## src/rtl/sync_fifo_pkg.sv

```systemverilog
// sync_fifo_pkg: shared constants and helpers for the synchronous FIFO
package sync_fifo_pkg;
  localparam int DEF_WIDTH = 16;
  localparam int DEF_DEPTH = 16;
  function automatic int clog2(input int n);
    int r;
    r = 0;
    while ((1 << r) < n) r++;
    return r;
  endfunction
endpackage

```

## src/rtl/sync_fifo_ram.sv

```systemverilog
// sync_fifo_ram: WIDTH x DEPTH storage, one write port, one registered read port with write-through
module sync_fifo_ram #(
  parameter int WIDTH = 16,
  parameter int DEPTH = 16,
  parameter int AW = 4
) (
  input  logic             clock,
  input  logic             reset,
  input  logic             wr_en,
  input  logic [AW-1:0]    wr_addr,
  input  logic [WIDTH-1:0] wr_data,
  input  logic             rd_en,
  input  logic             bypass,
  input  logic [AW-1:0]    rd_addr,
  output logic [WIDTH-1:0] rd_data
);
  logic [WIDTH-1:0] mem [DEPTH];
  always_ff @(posedge clock)
    if (wr_en) mem[wr_addr] <= wr_data;
  always_ff @(posedge clock)
    if (reset) rd_data <= '0;
    else if (rd_en) rd_data <= bypass ? wr_data : mem[rd_addr];
endmodule

```

## src/rtl/sync_fifo_param.sv

```systemverilog
// sync_fifo_param: parameterised synchronous FIFO with count, threshold flags and sticky errors
module sync_fifo_param import sync_fifo_pkg::*; #(
  parameter int WIDTH = DEF_WIDTH,
  parameter int DEPTH = DEF_DEPTH,
  parameter int AF_LEVEL = DEPTH - 2,
  parameter int AE_LEVEL = 2
) (
  input  logic                  clock,
  input  logic                  reset,
  input  logic                  write,
  input  logic                  read,
  input  logic [WIDTH-1:0]      fifo_in,
  output logic [WIDTH-1:0]      fifo_out,
  output logic                  fifo_valid,
  output logic                  fifo_empty,
  output logic                  fifo_full,
  output logic                  almost_empty,
  output logic                  almost_full,
  output logic [clog2(DEPTH):0] fifo_count,
  output logic                  overflow,
  output logic                  underflow
);
  localparam int AW = clog2(DEPTH);
  localparam logic [AW:0] FULL_N = (AW+1)'(DEPTH);
  localparam logic [AW:0] AF_N = (AW+1)'(AF_LEVEL);
  localparam logic [AW:0] AE_N = (AW+1)'(AE_LEVEL);
  logic [AW-1:0] wr_ptr, rd_ptr;
  logic          bypass, do_rd, wr_acc;
  assign fifo_empty = fifo_count == '0;
  assign fifo_full = fifo_count == FULL_N;
  assign almost_empty = fifo_count <= AE_N;
  assign almost_full = fifo_count >= AF_N;
  assign bypass = write && read && fifo_empty;
  assign do_rd = read && !fifo_empty;
  assign wr_acc = write && (!fifo_full || read) && !bypass;
  always_ff @(posedge clock)
    if (reset) begin
      wr_ptr <= '0;
      rd_ptr <= '0;
      fifo_count <= '0;
      fifo_valid <= 1'b0;
      overflow <= 1'b0;
      underflow <= 1'b0;
    end else begin
      wr_ptr <= wr_ptr + AW'(wr_acc);
      rd_ptr <= rd_ptr + AW'(do_rd);
      fifo_count <= fifo_count + (AW+1)'(wr_acc) - (AW+1)'(do_rd);
      fifo_valid <= do_rd || bypass;
      overflow <= overflow || (write && fifo_full && !read);
      underflow <= underflow || (read && fifo_empty && !write);
    end
  sync_fifo_ram #(.WIDTH(WIDTH), .DEPTH(DEPTH), .AW(AW)) u_ram (
    .clock   (clock),
    .reset   (reset),
    .wr_en   (wr_acc && !reset),
    .wr_addr (wr_ptr),
    .wr_data (fifo_in),
    .rd_en   (do_rd || bypass),
    .bypass  (bypass),
    .rd_addr (rd_ptr),
    .rd_data (fifo_out)
  );
endmodule

```

## config.mk

```make
export PLATFORM = asap7
export DESIGN_NAME = sync_fifo_param
export DESIGN_NICKNAME = d
export VERILOG_FILES = /design/src/rtl/sync_fifo_pkg.sv /design/src/rtl/sync_fifo_ram.sv /design/src/rtl/sync_fifo_param.sv
export SDC_FILE = /design/constraint.sdc
export NUM_CORES = 1
export LEC_CHECK = 0
export ABC_AREA = 1
export BUFFER_PORTS_ARGS = -buffer_cell BUFx2_ASAP7_75t_R
export CORE_ASPECT_RATIO = 1.25
export CORE_MARGIN = 3
export CORE_UTILIZATION = 50
export CORNER = BC
export CTS_CLUSTER_DIAMETER = 30
export DETAILED_ROUTE_END_ITERATION = 12
export GPL_TIMING_DRIVEN = 1
export MAX_ROUTING_LAYER = M5
export PLACE_DENSITY = 0.77
export SLEW_MARGIN = 20
export SYNTH_ARGS = -nofsm -noshare
export SYNTH_HDL_FRONTEND = slang
export SYNTH_SLANG_ARGS = --single-unit
```

## constraint.sdc

```tcl
# times in ps, capacitances in fF
create_clock -name clock -period 289 [get_ports clock]
set_clock_uncertainty 15 [all_clocks]
set_input_delay 14.45 -clock clock [delete_from_list [all_inputs] [get_ports clock]]
set_output_delay 14.45 -clock clock [all_outputs]
set_load 10 [all_outputs]
```

==> reports/metrics.cfg <==
[min_path]
min_from=fifo_in[15]
hp-class=primary input to register

[route]
top_layer_used=M5
dr.pass1.iters=4
dr_wl_m3_um=2890
ant_nets=0
drt_iter0_drc=260
route.m4.wl_um=619
drc=0
wl_per_cell_um=2.73
viasPerCell=7.98
wirelength_um=5390
dr_total_vias=15800
m2_length_um=1760

[floorplanning]
num_rows=86
die-width_um=24.8
die_h_um=29.5
pin_count=48
core_area_um2=435
initial_utilization_pct=50.8
die-area_um2=732

[logic_synthesis]
syn_area_um2=221
syn-num-nets=1752
synth_simple_gate_area_share_pct=15.7
synth-adder-area-share_pct=0.0923
synth_comb_area_leader=compound AO/OA/AOI/OAI gates
synth_seq_cells=288
yosysSeqAreaShare_pct=38.0
async_flop_share_pct=0
yosys_warnings=1
synth.distinct_cells=26
synth_area_per_cell_um2=0.128
synth_ff_type=DFFHQNx1
synthCells=1731
synth_xor_area_share_pct=0.218
synth_compound_area_share_pct=36.4

[setup_path]
crit_arrival_ps=347
worstPathRequired_ps=329
regToRegStartpoint=rd_ptr[0]
cp_max_fo=148
startpoint_type=register
worstPathCellList=BUFx24 > AO21x1 > AO21x1 > AND3x1 > NOR2x1 > OAI21x1 > AOI21x1 > BUFx2
critPathKind=register to register
endpoint_kind=register
critPathTopFamily=compound AO/OA/AOI/OAI gates
crit_slowest_cell=DFFHQNx3
critical_path.startpoint=rd_ptr[0]
crit_path_max_incr_delay_ps=54
worst-path-buf-inv=2
cp_common_cell=AO21x1

[place]
dpl.hpwl_um=3520
placed_area_um2=223
pre_cts_ws_ps=8.34
io_buffers=47
gp_congestion=0.625

[sta]
maxSlewHeadroom_pct=26.8
setup_viol=5
finalHoldViolCount=0
holdWs_ps=2.88
fmax_mhz=3250
fin_ws_ps=-18.3
min_period_over_period_pct=106
worstMarginPinSlew_ps=234
fin_crit_ps=307
slew_violations=0
rsz0062_at_grt=false

[cts]
post_cts_resized=0
cts_tree=built
root_buffer=BUFx8
numCtsBuffers=17
clkSinkCount=288
clock_path_buffers=3
clk_latency_ps=66
clkTransAtPathRegs_ps=14
htree_levels=1

[layout]
layout-drive-gt1-share_pct=19.1
area_growth_pct=7.27
stdcell_area_um2=237
fillers=2114
finalNetCount=1817
n_antenna_cell=0

[pwr]
leakage_nw=153
ir_drop_mv=10.0
p_per_area_nw_per_um2=22600

[job]
maxCapViolCount=0

[global_route]
grt_max_degree=149
globalRouteOverflowTotal=0
track_usage_pct=11.3
grt_pass1_wl_um=8160
grt_pass1_vias=14300

[status]
violations=setup timing
status=complete, but fails checks

state kept, by name, indices dropped and copies added, names as in the netlist:
| register | cells |
|---|---|
| rd_ptr | 4 |
| fifo_valid | 1 |
| u_ram.mem | 256 |
| underflow | 1 |
| u_ram.rd_data | 16 |
| overflow | 1 |
| fifo_count | 5 |
| wr_ptr | 4 |
logic make-up after synthesis:
family / Yosys count
buf+inv: 344
simple gates: 321
flops: 288
xor+xnor: 3
compound gates: 774
fa+ha+maj: 1
path summary, 6_finish.rpt:
kind | cells past startpoint | to | slack [ps]
worst max-delay path | 8 | u_ram.rd_data[10] | -18
worst min-delay path | 6 | u_ram.mem[15][15] | 3
worst max register to register | 8 | u_ram.rd_data[10] | -18
worst min register to register | 2 | u_ram.mem[14][0] | 28
worst reg2reg max path: stages (launching register included):
cell	delay, ps
DFFHQNx3	54
BUFx24	30
AO21x1	117
AO21x1	18
AND3x1	14
NOR2x1	10
OAI21x1	12
AOI21x1	13
BUFx2	15
layout make-up:
| type | count | area [um2] | area share (%) |
|---|---|---|---|
| clock inverter | 1 | 0.146 | 0.0615 |
| tap | 172 | 5.02 | 2.11 |
| clock buffer | 26 | 6.28 | 2.65 |
| inverter | 173 | 7.58 | 3.20 |
| multi-input combinational | 1099 | 116 | 48.9 |
| timing repair buffer | 217 | 18.2 | 7.68 |
| sequential | 288 | 84.0 | 35.4 |
routing by layer:
metal  GRT usage (%)  vias to the layer above
M1                 -                     5869
M4              1.65                       87
M2              18.7                     8798
M5              1.39                        0
M6                 -                        0
M3              19.7                     1007
M7                 -                        -
synthesized netlist by cell type, types with 3 or more instances:
cell type | instances | area share, %
AO21x1 | 322 | 13
OAI21x1 | 319 | 17
DFFHQNx1 | 288 | 38
INVx1 | 173 | 3.4
NAND2x1 | 150 | 5.9
BUFx2 | 132 | 4.4
OA21x2 | 65 | 3.0
NAND3x1 | 64 | 4.6
AOI21x1 | 52 | 2.7
NOR2x1 | 47 | 1.9
AND3x1 | 30 | 1.2
BUFx3 | 20 | 0.79
AOI22x1 | 16 | 1.1
AND2x2 | 13 | 0.51
BUFx4f | 10 | 0.53
BUFx6f | 6 | 0.40
NAND2x2 | 6 | 0.40
NAND3x2 | 3 | 0.40
NOR3x1 | 3 | 0.22
NOR3x2 | 3 | 0.40
report_power, final:
part           switching, W  leakage, nW  internal [W]
clock network      0.000539         6.23      0.000601
registers          0.000136         42.8       0.00197
logic               0.00124          104      0.000877
total               0.00192          153       0.00345
cells in the final DEF, fill, tap and decap left out, types with 2 or more instances in the layout:
cell type,synthesis,routed
NOR2x2,2,4
BUFx4f,10,2
OAI21x1,319,319
NOR3x2,3,4
NAND2x2,6,6
DFFHQNx1,288,286
NAND2x1,150,150
AOI22x1,16,16
NOR2x1,47,45
AND3x1,30,30
AND2x2,13,13
BUFx2,132,154
OA21x2,65,65
XNOR2x2,2,2
AO21x1,322,322
NOR3x1,3,2
BUFx6f,6,18
BUFx8,0,3
NAND3x2,3,3
INVx1,173,172
AOI21x1,52,52
BUFx3,20,49
BUFx24,0,2
BUFx16f,0,14
NAND3x1,64,64
what timing repair did:
action | 4_1_cts | 5_1_grt
setup buffers | 0 | 6
endpoints found under the setup margin | 0 | 4
hold buffers | 102 | 0
hold endpoints to repair | 141 | 0
through the flow:
stage / total power (W) / cells / TNS (ps) / utilization, %
finish: 0.00537 / 1976 / -65.0 / 54.5
global route: 0.00548 / 1976 / 0 / 54.5
CTS: 0.00535 / 1970 / 0 / 54.4
detailed placement: 0.00420 / 1841 / 0 / 51.2
global placement: 0.00419 / 1841 / 0 / 51.2
floorplan: 0.00395 / 1731 / 0 / -
(Power assumes the default switching activity.)
